**config.mk**
```make
export PLATFORM = ihp-sg13g2
export DESIGN_NAME = regs_wb_arbiter
export DESIGN_NICKNAME = d
export VERILOG_FILES = /design/src/rtl/regs_wb_arbiter.sv
export SDC_FILE = /design/constraint.sdc
export NUM_CORES = 1
export LEC_CHECK = 0
export BUFFER_PORTS_ARGS = -buffer_cell sg13g2_buf_4
export CORE_ASPECT_RATIO = 1.2
export CORE_UTILIZATION = 57
export DETAILED_ROUTE_END_ITERATION = 8
export PLACE_DENSITY = 0.83
export SETUP_SLACK_MARGIN = 0.4
export SKIP_LAST_GASP = 1
export SLEW_MARGIN = 20
export SYNTH_ARGS = -nofsm -noshare
export SYNTH_HDL_FRONTEND = slang
export SYNTH_SLANG_ARGS = --single-unit
```
**constraint.sdc**
```tcl
create_clock -name i_clk -period 1.5 [get_ports i_clk]
set_input_delay 0.3 -clock i_clk [delete_from_list [all_inputs] [get_ports i_clk]]
set_output_delay 0.3 -clock i_clk [all_outputs]
set_load 0.005 [all_outputs]
```
**src/rtl/regs_wb_arbiter.sv**
```systemverilog
// Register-file write arbiter: pipeline writeback first, buffered
// multi-cycle results drain into idle slots; tracks busy registers.
//
// Ports:
//   i_clk, i_rst (sync, active-high), i_ce (clock enable)
//   i_pipe_we/i_pipe_addr/i_pipe_dat : single-cycle writeback request
//   i_issue/i_issue_addr, o_issue_ready : multi-cycle op issue
//   i_mc_valid/o_mc_ready/i_mc_addr/i_mc_dat : multi-cycle result push
//   o_we/o_addr_wr/o_dat_wr : registered register-file write port
//   o_busy_mask : registers awaiting a multi-cycle result
//   o_err : sticky protocol violation flag
module regs_wb_arbiter #(
    parameter int DEPTH   = 2,
    parameter int MAX_OUT = 4
) (
    input  logic        i_clk,
    input  logic        i_rst,
    input  logic        i_ce,
    input  logic        i_pipe_we,
    input  logic [4:0]  i_pipe_addr,
    input  logic [31:0] i_pipe_dat,
    input  logic        i_issue,
    input  logic [4:0]  i_issue_addr,
    output logic        o_issue_ready,
    input  logic        i_mc_valid,
    output logic        o_mc_ready,
    input  logic [4:0]  i_mc_addr,
    input  logic [31:0] i_mc_dat,
    output logic        o_we,
    output logic [4:0]  o_addr_wr,
    output logic [31:0] o_dat_wr,
    output logic [31:0] o_busy_mask,
    output logic        o_err
);

    localparam int AW = (DEPTH > 1) ? $clog2(DEPTH) : 1;
    localparam int CW = $clog2(DEPTH + 1);
    localparam int PW = $clog2(MAX_OUT + 1);

    logic [4:0]    r_fifo_addr [DEPTH];
    logic [31:0]   r_fifo_dat  [DEPTH];
    logic [AW-1:0] r_wptr;
    logic [AW-1:0] r_rptr;
    logic [CW-1:0] r_count;
    logic [PW-1:0] r_pend;
    logic [31:0]   r_busy;
    logic          r_we;
    logic [4:0]    r_addr;
    logic [31:0]   r_dat;
    logic          r_err;

    logic          w_full;
    logic          w_empty;
    logic          w_push;
    logic          w_pop;
    logic          w_pipe_sel;
    logic          w_issue_ok;
    logic          w_err_evt;
    logic [4:0]    w_head_addr;
    logic [31:0]   w_head_dat;
    logic [CW-1:0] w_count_nxt;
    logic [PW-1:0] w_pend_nxt;
    logic [31:0]   w_busy_nxt;

    // Ready depends on occupancy only; a same-cycle pop never
    // opens a slot for a push.
    assign w_full        = (r_count == CW'(DEPTH));
    assign w_empty       = (r_count == '0);
    assign o_mc_ready    = ~w_full;
    assign o_issue_ready = (r_pend != PW'(MAX_OUT));

    assign w_push     = i_mc_valid & ~w_full;
    // A pipeline write to x0 leaves the slot free for the FIFO.
    assign w_pipe_sel = i_pipe_we & (i_pipe_addr != 5'd0);
    assign w_pop      = ~w_pipe_sel & ~w_empty;
    assign w_issue_ok = i_issue & o_issue_ready;

    assign w_head_addr = r_fifo_addr[r_rptr];
    assign w_head_dat  = r_fifo_dat[r_rptr];

    assign w_err_evt = (i_issue & ~o_issue_ready)
                     | (i_issue & r_busy[i_issue_addr])
                     | (w_push & (r_pend == '0));

    always_comb begin
        w_count_nxt = r_count;
        unique case ({w_push, w_pop})
            2'b10:   w_count_nxt = r_count + 1'b1;
            2'b01:   w_count_nxt = r_count - 1'b1;
            default: w_count_nxt = r_count;
        endcase
    end

    // Issue and pop on the same edge cancel; the guards keep the
    // counter inside 0..MAX_OUT.
    always_comb begin
        w_pend_nxt = r_pend;
        if (w_issue_ok && !w_pop) begin
            w_pend_nxt = r_pend + 1'b1;
        end else if (!w_issue_ok && w_pop && r_pend != '0) begin
            w_pend_nxt = r_pend - 1'b1;
        end
    end

    // Clear before set so a same-edge set on the popped address wins.
    always_comb begin
        w_busy_nxt = r_busy;
        if (w_pop) begin
            w_busy_nxt[w_head_addr] = 1'b0;
        end
        if (w_issue_ok && i_issue_addr != 5'd0) begin
            w_busy_nxt[i_issue_addr] = 1'b1;
        end
        w_busy_nxt[0] = 1'b0;
    end

    // FIFO storage needs no reset; occupancy is tracked by pointers.
    always_ff @(posedge i_clk) begin
        if (!i_rst && i_ce && w_push) begin
            r_fifo_addr[r_wptr] <= i_mc_addr;
            r_fifo_dat[r_wptr]  <= i_mc_dat;
        end
    end

    always_ff @(posedge i_clk) begin
        if (i_rst) begin
            r_wptr  <= '0;
            r_rptr  <= '0;
            r_count <= '0;
            r_pend  <= '0;
            r_busy  <= '0;
            r_err   <= 1'b0;
        end else if (i_ce) begin
            if (w_push) begin
                r_wptr <= r_wptr + 1'b1;
            end
            if (w_pop) begin
                r_rptr <= r_rptr + 1'b1;
            end
            r_count <= w_count_nxt;
            r_pend  <= w_pend_nxt;
            r_busy  <= w_busy_nxt;
            if (w_err_evt) begin
                r_err <= 1'b1;
            end
        end
    end

    always_ff @(posedge i_clk) begin
        if (i_rst) begin
            r_we   <= 1'b0;
            r_addr <= '0;
            r_dat  <= '0;
        end else if (i_ce) begin
            if (w_pipe_sel) begin
                r_we   <= 1'b1;
                r_addr <= i_pipe_addr;
                r_dat  <= i_pipe_dat;
            end else if (!w_empty) begin
                // Results aimed at x0 still drain, but never write.
                r_we   <= (w_head_addr != 5'd0);
                r_addr <= w_head_addr;
                r_dat  <= w_head_dat;
            end else begin
                r_we <= 1'b0;
            end
        end
    end

    assign o_we        = r_we;
    assign o_addr_wr   = r_addr;
    assign o_dat_wr    = r_dat;
    assign o_busy_mask = r_busy;
    assign o_err       = r_err;

endmodule

```
==> results of run 1 <==
==> synthesized netlist by cell type <==
master    count  area, µm²
and2_1        4      36.29
nand4_1      12      130.6
a21o_2        1      14.52
a221oi_1      1      14.52
inv_2         1      7.258
nor2b_1       7      63.50
a21oi_2      34      493.5
nor3_1        7      63.50
and4_1        2      29.03
buf_2        11      99.79
buf_1        16      116.1
nor3_2        2      32.66
tiehi         1      7.258
xnor2_1       3      43.55
a21oi_1      48      435.5
nor2_1       14      101.6
a22oi_1       4      43.39
buf_4         8      116.1
nand2_2      31      337.5
nor4_2        1      21.77
nand2b_1      5      45.36
dfrbpq_1    152       7446
nor2b_2       1      12.70
and3_1        3      38.10
nand3b_1      2      25.40
mux2_1      144       2613
nor4_1        3      32.66
tielo         1      7.258
nand3_1      12      108.9
or2_1        13      117.9
nand2_1      77      558.8
nor2_2        1      10.89
mux4_1        7      266.7
buf_16        4      181.4
o21ai_1      46      417.3
inv_1        12      65.32
a21o_1        6      76.20
mux2_2        1      19.96
buf_8        17      401.0
==> metrics by stage <==
step,power (µW),std cells
floorplan,7562,866
global route,13260,1147
global placement,7970,1040
CTS,12700,1122
detailed placement,8024,1040
finish,12900,1147
==> routing by layer <==
metal,vias to the layer above,track usage,share of wire
Metal1,3337,-,-
Metal2,3059,0.2921,0.57
Metal3,250,0.1581,0.39
Metal4,2,0.001295,0.046
Metal5,-,0,0.000030
==> cell families (layout without fill, tap and decap cells) <==
logic type,Yosys count,in the layout,share of synthesized area
DFF,152,152,0.5082
and+or+nand+nor,197,197,0.1206
other,2,153,0.0009906
xor gates and xnor gates,3,3,0.002972
buffers and inverters,69,350,0.06736
AOI/OAI and AO/OA,140,140,0.1020
muxes,152,152,0.1979
==> state kept, by name, indices dropped and copies added, names as in the netlist, named ones only <==
register     flops
r_fifo_dat      64
o_dat_wr        32
o_busy_mask     31
r_fifo_addr     10
o_addr_wr        5
r_pend           3
r_count          2
o_err            1
o_we             1
r_rptr           1
r_wptr           1
==> final timing paths <==
check | startpoint | to | slack, ns | cells after the start
worst min register to register | o_dat_wr[12]$_SDFFE_PP0P_ | o_dat_wr[12]$_SDFFE_PP0P_ | 0.29 | 2
worst max-delay path | r_count[0]$_SDFFE_PP0P_ | r_fifo_addr[0][1]$_DFFE_PP_ | 0.27 | 9
worst min-delay path | i_mc_addr[4] | r_fifo_addr[0][4]$_DFFE_PP_ | 0.11 | 3
worst max register to register | r_count[0]$_SDFFE_PP0P_ | r_fifo_addr[0][1]$_DFFE_PP_ | 0.27 | 9
==> layout make-up <==
type | instances | area (µm²)
Tie cell | 153 | 1110
Clock inverter | 8 | 43.55
Sequential cell | 152 | 7457
Fill cell | 828 | 4384
Inverter | 13 | 83.46
Timing Repair Buffer | 280 | 4467
Multi-Input combinational cell | 492 | 6323
Clock buffer | 49 | 1504
==> worst max-delay path, stage by stage, from the launching register on <==
cell,delay (ns)
dfrbpq_2,0.18
nand2b_1,0.08
nand3_1,0.11
buf_2,0.11
buf_2,0.08
nor3_2,0.10
buf_8,0.12
buf_16,0.08
buf_1,0.07
mux2_1,0.16
==> timing repair <==
item | CTS | global route
resized for setup | 83 | 65
pin swaps | 32 | 39
setup buffers | 25 | 25
endpoints found under the hold margin | 0 | 0
endpoints found under the setup margin | 141 | 148
hold buffers | 0 | 0
==> where the power goes <==
| group | switching, µW | internal (µW) | total (µW) |
|---|---|---|---|
| registers | 270 | 6330 | 6600 |
| clock network | 1440 | 3180 | 4620 |
| logic | 681 | 997 | 1680 |
==> impl_metrics.csv, run 1 <==
group,metric,value,unit
clock_tree,clkSinkCount,152,
clock_tree,cts_tree,"done",
sta,worst_slack,0.2726,ns
layout,fin_util,0.8272,
setup_path,required,1.75,ns
sta,hold_viol,0,
power,peakVddDrop,0.009137,V
clock_tree,htreeDepth,5,
setup_path,end_kind,"flip-flop",
global_route,grt_remaining_overflow,0,
setup_path,criticalPathCategory,"flip-flop to flip-flop",
floorplan,pin_count,158,
route,drt_first_iter_violations,471,
min_path,hold_class,"input pin to flip-flop",
sta,fmax,814.7,MHz
setup_path,cp-start-kind,"flip-flop",
floorplan,rows,46,
placement,portBuffers,156,
global_route,track_usage,0.1089,
run,cap_violations,0,
layout,final_cell_mix,"165 x buf_4, 152 x tiehi, 146 x dfrbpq_1, 142 x mux2_1, 67 x buf_8",
route,metal2_length,19030,µm
sta,slew_violations,0,
placement,pre_cts_ws,0.03476,ns
synth,ys_seq_area_frac,0.5082,
clock_tree,clkLatencyLatePin,0.37,ns
clock_tree,clkTransAtPathRegs,0.03,ns
sta,rsz0062_at_grt,"yes",
layout,nets,1226,
sta,drv_fanout,1,
floorplan,start_util,0.5775,
global_route,grt_max_degree,17,
layout,layout_commonest_cell,"buf_4",
clock_tree,clock_path_buffers,3,
sta,whs,0.1062,ns
setup_path,crit_path_max_fanout,8,
sta,fin_crit_sh,0.8182,
sta,tightest_slew,0.2674,ns
power,p_leak,0.5055,µW
route,wl_per_cell,29.27,µm
sta,finClkSkew,0.007146,ns
sta,max-slew-margin-rel,0.8934,
setup_path,critPathArrivalTime,1.48,ns
placement,place_congestion,0.5395,
layout,fin_area,20990,µm²
run_status,status,"complete, but fails checks",
layout,drive_gt1_frac,0.3435,
power,power_density,614.4,nW/µm²
placement,dp_hpwl,23310,µm
route,antenna_left,0,
synth,syn_area_per_cell,20.49,µm²
route,wl_metal3,13000,µm
sta,period_minus_slack,1.227,ns
placement,dpl_cell_area,17830,µm²
sta,finalSetupViolCount,0,
synth,synth_warnings,1,
run_status,violations,"fanout limit",
floorplan,core_area,25370,µm²
route,via_per_inst,5.796,
route,route.detailed.drc,0,
sta,final.setup.tns,0,ns
floorplan,n_tap_cell,0,
global_route,grt_pass1_vias,6614,
floorplan,die_w,181.4,µm
floorplan,die_area,38200,µm²
global_route,antenna_found_initial,0,
synth,ys_types,39,
route,dr.pass1.iters,5,
route,wl_metal4,1543,µm
layout,area_delta_synth_final,43.24,%
floorplan,dieHeight,210.6,µm
route,via_count,6648,
route,totalWireLength,33570,µm
global_route,grt_pass1_wl,47200,µm
synth,netlist_area,14650,µm²
synth,netlist_instances,715,
layout,antenna-diode-count,0,
clock_tree,numCtsBuffers,49,
clock_tree,root_buffer,"buf_8",
synth,ys_ff_latch,152,
Power figures use the tool's default switching activity.
==> inputs of run 2 (changes only) <==
Settings changed: CORE_UTILIZATION 57 to 51, PLACE_DENSITY 0.83 to 0.78.
Clock period 1.5 ns to 1 ns, I/O delays scaled along.
==> run 2 against run 1 <==
The flow finishes with violations (fanout limit, setup timing). Flip-flop and latch count did not move. Total power rose by 53%. Via count increased by 11%. Clock skew increased by 0.00083 ns. Critical path depth shrank 1. Core utilization up 0.63 points. Count of clock-buffer cells in the layout grew 1. Critical endpoint is now o_busy_mask[20]$_SDFFE_PP0P_.
==> impl_metrics.csv, run 2 (synthesis results as in run 1) <==
group,metric,value,unit
sta,finClkSkew,0.007977,ns
setup_path,cp-start-kind,"flip-flop",
global_route,track_usage,0.1112,
sta,fmax,815.7,MHz
layout,final_cell_mix,"189 x buf_1, 152 x tiehi, 147 x buf_8, 142 x mux2_1, 101 x buf_4",
placement,place_congestion,0.5141,
layout,nets,1404,
layout,antenna-diode-count,0,
clock_tree,cts_tree,"done",
layout,drive_gt1_frac,0.3650,
route,drt_first_iter_violations,532,
power,sw_frac_of_total,0.1846,
floorplan,die_area,41870,µm²
layout,multiInputGateArea,6378,µm²
sta,worst_slack,-0.2259,ns
layout,fin_area,23300,µm²
floorplan,dieHeight,220.7,µm
placement,dp_hpwl,23870,µm
layout,seqCellArea,7559,µm²
sta,slew_violations,0,
setup_path,slowest_delay,0.24,ns
setup_path,critPathArrivalTime,1.47,ns
route,dr.pass1.iters,5,
route,antenna_left,0,
power,switching_power,3644,µW
sta,period_minus_slack,1.226,ns
setup_path,crit_buf_inv,3,
setup_path,end_kind,"flip-flop",
route,metal2_length,21120,µm
power,pwr-share-clk,0.352,
clock_tree,clkTransAtPathRegs,0.03,ns
layout,regMostFlops,"r_fifo_dat",
floorplan,rows,48,
clock_tree,htreeDepth,5,
layout,fillCellCount,913,
layout,layout_commonest_cell,"buf_1",
route,wl_per_cell,28.26,µm
power,p_comb_frac,0.145,
power,p_leak,0.5666,µW
sta,hold_viol,0,
power,p_int,16100,µW
placement,pre_cts_ws,-0.2564,ns
run_status,violations,"fanout limit, setup timing",
sta,finalSetupViolCount,149,
global_route,grt_pass1_wl,52720,µm
global_route,grt_pass1_vias,7285,
sta,drv_fanout,1,
placement,dpl_cell_area,18880,µm²
route,route.detailed.drc,0,
setup_path,required,1.24,ns
floorplan,core_area,27960,µm²
run_status,status,"complete, but fails checks",
clock_tree,root_buffer,"buf_8",
placement,portBuffers,156,
sta,max-slew-margin-rel,0.8927,
floorplan,start_util,0.5241,
setup_path,path_cells,"buf_8, or2_1, o21ai_1, buf_2, buf_1, nand2_2, o21ai_1, a21oi_1",
route,via_count,7400,
floorplan,n_tap_cell,0,
clock_tree,clkLatencyLatePin,0.37,ns
route,wl_metal3,13980,µm
min_path,hold_class,"input pin to flip-flop",
setup_path,criticalPathCategory,"flip-flop to flip-flop",
power,power_density,847.2,nW/µm²
clock_tree,clock_path_buffers,3,
global_route,grt_max_degree,17,
global_route,antenna_found_initial,0,
clock_tree,clkSinkCount,152,
sta,fin_crit_sh,1.226,
route,wl_metal4,2364,µm
route,top_layer_used,"Metal4",
floorplan,pin_count,158,
layout,largest_reg_flops,64,
setup_path,cpMaxStageDelayCell,"dfrbpq_2",
layout,area_delta_synth_final,59.03,%
setup_path,crit_path_max_fanout,7,
global_route,grt_remaining_overflow,0,
route,via_per_inst,5.581,
sta,tightest_slew,0.2690,ns
sta,rsz0062_at_grt,"yes",
run,cap_violations,0,
power,seqPwrFrac,0.503,
power,peakVddDrop,0.02620,V
route,totalWireLength,37470,µm
floorplan,die_w,189.7,µm
setup_path,cpMostUsedCell,"o21ai_1",
setup_path,critical_path.top_delay_family,"compound AO/OA/AOI/OAI gates",
clock_tree,numCtsBuffers,49,
==> run 2: cell type report <==
cell class / instances / area share
Clock inverter: 8 / 0.001869
Multi-Input combinational cell: 492 / 0.2737
Clock buffer: 50 / 0.06486
Inverter: 13 / 0.004049
Sequential cell: 152 / 0.3244
Timing Repair Buffer: 458 / 0.2835
Tie cell: 153 / 0.04765
==> run 2: power groups by stage <==
stage	Clock, µW	Combinational, µW	Sequential (µW)
5_1_grt	7280	3080	10000
6_report	6950	2870	9930
3_3_place_gp	0	2220	9890
3_5_place_dp	0	2270	9930
2_1_floorplan	0	1560	9790
4_1_cts	6930	2620	9910
==> run 2: worst paths after layout <==
check	startpoint	endpoint	slack, ns	cells past startpoint
max reg2reg	flip-flop	o_busy_mask[20]$_SDFFE_PP0P_	-0.23	8
max	flip-flop	o_busy_mask[20]$_SDFFE_PP0P_	-0.23	8
min	i_mc_dat[8]	r_fifo_dat[1][8]$_DFFE_PP_	0.03	2
min reg2reg	r_fifo_dat[1][6]$_DFFE_PP_	r_fifo_dat[1][6]$_DFFE_PP_	0.31	1
==> run 2: repair_timing <==
action,in CTS,in global routing
hold buffers,2,9
setup buffers,91,44
endpoints found under the setup margin,224,224
hold endpoints to repair,3,10
resized for setup,195,66
pin swaps,44,59
==> run 2: through the flow <==
step,util,power [µW],hold WS [ns],setup TNS (ns),cells
floorplan,-,11350,0.2825,-7.396,866
detailed placement,0.6752,12200,0.2888,-27.54,1122
global placement,0.6752,12110,0.2847,-24.27,1122
finish,0.8335,19740,0.02513,-15.95,1326
global route,0.8335,20360,0.0004742,-26.66,1326
CTS,0.7997,19460,0.003159,-11.99,1273
==> run 2: per-layer routing <==
layer   vias to the layer above  GRT usage
Metal4                        0   0.004826
Metal2                     3384     0.3092
Metal5                        -          0
Metal3                      310     0.1504
Metal1                     3706          -
==> inputs of run 3 (changes only) <==
--- a/config.mk
+++ b/config.mk
@@ -8,7 +8,8 @@
 export BUFFER_PORTS_ARGS = -buffer_cell sg13g2_buf_4
 export CORE_ASPECT_RATIO = 1.2
-export CORE_UTILIZATION = 51
+export CORE_UTILIZATION = 57
+export CTS_BUF_LIST = sg13g2_buf_8 sg13g2_buf_16
 export DETAILED_ROUTE_END_ITERATION = 8
-export PLACE_DENSITY = 0.78
+export PLACE_DENSITY = 0.83
 export SETUP_SLACK_MARGIN = 0.4
 export SKIP_LAST_GASP = 1
==> constraint.sdc (replaced) <==
create_clock -name i_clk -period 1.5 [get_ports i_clk]
set_input_delay 0.075 -clock i_clk [delete_from_list [all_inputs] [get_ports i_clk]]
set_output_delay 0.075 -clock i_clk [all_outputs]
set_load 0.005 [all_outputs]
==> run 3 against run 2 <==
The flow finishes with violations (fanout limit). Critical path depth shrank 1. Core utilization is 1.2 points higher. Die area down 8.8%. Non-clock buffer count is 121 lower. Combinational power is 40% lower. Critical path type unchanged. Highest routed layer is now Metal5.
==> impl_metrics.csv, run 3 (synthesis results as in run 1) <==
group,metric,value,unit
layout,fin_cells,1204,
floorplan,die_area,38200,µm²
min_path,hold_depth,4,
route,via_count,7049,
placement,dp_hpwl,23340,µm
power,peakVddDrop,0.01072,V
placement,place_inst,1041,
layout,largest_reg_flops,64,
run_status,violations,"fanout limit",
sta,drv_fanout,1,
sta,final.setup.tns,0,ns
floorplan,start_util,0.5775,
floorplan,pin_count,158,
run_status,status,"complete, but fails checks",
clock_tree,root_buffer,"buf_8",
floorplan,dieHeight,210.6,µm
run,cap_violations,0,
setup_path,critPathArrivalTime,1.43,ns
floorplan,n_tap_cell,0,
route,totalWireLength,36040,µm
sta,rsz0062_at_grt,"yes",
global_route,grt_remaining_overflow,0,
setup_path,cp-start-kind,"flip-flop",
clock_tree,clkLatencyLatePin,0.37,ns
setup_path,worst-r2r-cell-count,7,
sta,hold_viol,0,
sta,max-slew-margin-rel,0.8914,
setup_path,critPathLaunch,"r_count[0]$_SDFFE_PP0P_",
sta,finClkSkew,0.01430,ns
sta,finalSetupViolCount,0,
sta,fin_crit_sh,0.7930,
floorplan,die_w,181.4,µm
layout,final_cell_mix,"171 x buf_4, 152 x tiehi, 147 x dfrbpq_1, 142 x mux2_1, 71 x dlygate4sd3_1",
clock_tree,clock_path_buffers,3,
power,p_leak,0.4736,µW
route,wl_per_cell,29.94,µm
layout,layout_commonest_cell,"buf_4",
clock_tree,numCtsBuffers,49,
global_route,grt_pass1_wl,51520,µm
power,power_density,604.9,nW/µm²
sta,worst_slack,0.3104,ns
global_route,grt_max_degree,17,
floorplan,core_area,25370,µm²
clock_tree,htreeDepth,5,
route,route.detailed.drc,0,
sta,tightest_slew,0.2723,ns
placement,place_congestion,0.5442,
global_route,track_usage,0.1175,
min_path,hold_class,"input pin to flip-flop",
setup_path,end_kind,"flip-flop",
sta,whs,0.01496,ns
floorplan,rows,46,
setup_path,crit_path_max_fanout,7,
route,antenna_left,0,
global_route,grt_pass1_vias,7039,
global_route,antenna_found_initial,0,
setup_path,criticalPathCategory,"flip-flop to flip-flop",
layout,regMostFlops,"r_fifo_dat",
clock_tree,cts_tree,"done",
placement,portBuffers,156,
sta,slew_violations,0,
layout,drive_gt1_frac,0.3032,
layout,nets,1283,
clock_tree,clkTransAtPathRegs,0.03,ns
clock_tree,clkSinkCount,152,
setup_path,r2r_start,"r_count[0]$_SDFFE_PP0P_",
sta,period_minus_slack,1.190,ns
route,dr.pass1.iters,5,
layout,antenna-diode-count,0,
route,via_per_inst,5.855,
setup_path,required,1.74,ns
route,drt_first_iter_violations,456,
sta,fmax,840.6,MHz
min_path,hold_path.startpoint,"i_pipe_dat[14]",
placement,pre_cts_ws,0.1060,ns
layout,area_delta_synth_final,46.35,%
==> run 3: path summary, 6_finish.rpt <==
check | to | slack [ns]
worst max-delay path | r_fifo_addr[0][2]$_DFFE_PP_ | 0.31
worst min register to register | o_addr_wr[4]$_SDFFE_PP0P_ | 0.30
worst max register to register | r_fifo_addr[0][2]$_DFFE_PP_ | 0.31
worst min-delay path | o_dat_wr[14]$_SDFFE_PP0P_ | 0.01
==> run 3: metal layers <==
metal	vias up	part of all wire	wire length, µm	GRT usage
Metal1	3471	-	-	-
Metal2	3318	0.58	20770	0.3276
Metal3	257	0.38	13610	0.1594
Metal4	3	0.046	1641	0.003650
Metal5	-	0.00064	23	0
==> run 3: power breakdown <==
part	switching, µW	internal, µW
clock	1450	3180
sequential	287	6330
combinational	708	1020
==> run 3: through the flow <==
| step | power (µW) | util | instance area, µm² |
|---|---|---|---|
| global route | 13360 | 0.8452 | 21440 |
| detailed placement | 8018 | 0.6995 | 17750 |
| CTS | 12780 | 0.8193 | 20790 |
| finish | 12970 | 0.8452 | 21440 |
| floorplan | 7549 | - | 15750 |
| global placement | 7961 | 0.6995 | 17750 |
==> run 3: worst max-delay path, stage by stage, from the launching register on <==
cell      delay (ns)
dfrbpq_2        0.20
nand2b_1        0.08
nand3_1         0.08
buf_4           0.11
nor3_2          0.16
buf_8           0.15
buf_4           0.11
mux2_1          0.18
==> run 3: repair_timing <==
item	4_1_cts	5_1_grt
resized for setup	63	44
hold endpoints to repair	102	8
hold buffers	62	9
pin swaps	17	50
endpoints found under the setup margin	141	140
setup buffers	17	18
==> run 3: area by class of cell <==
type	count	area, µm²
Clock buffer	49	1504
Inverter	13	76.20
Tie cell	153	1110
Clock inverter	8	43.55
Fill cell	819	3928
Multi-Input combinational cell	492	6289
Timing Repair Buffer	337	4966
Sequential cell	152	7455
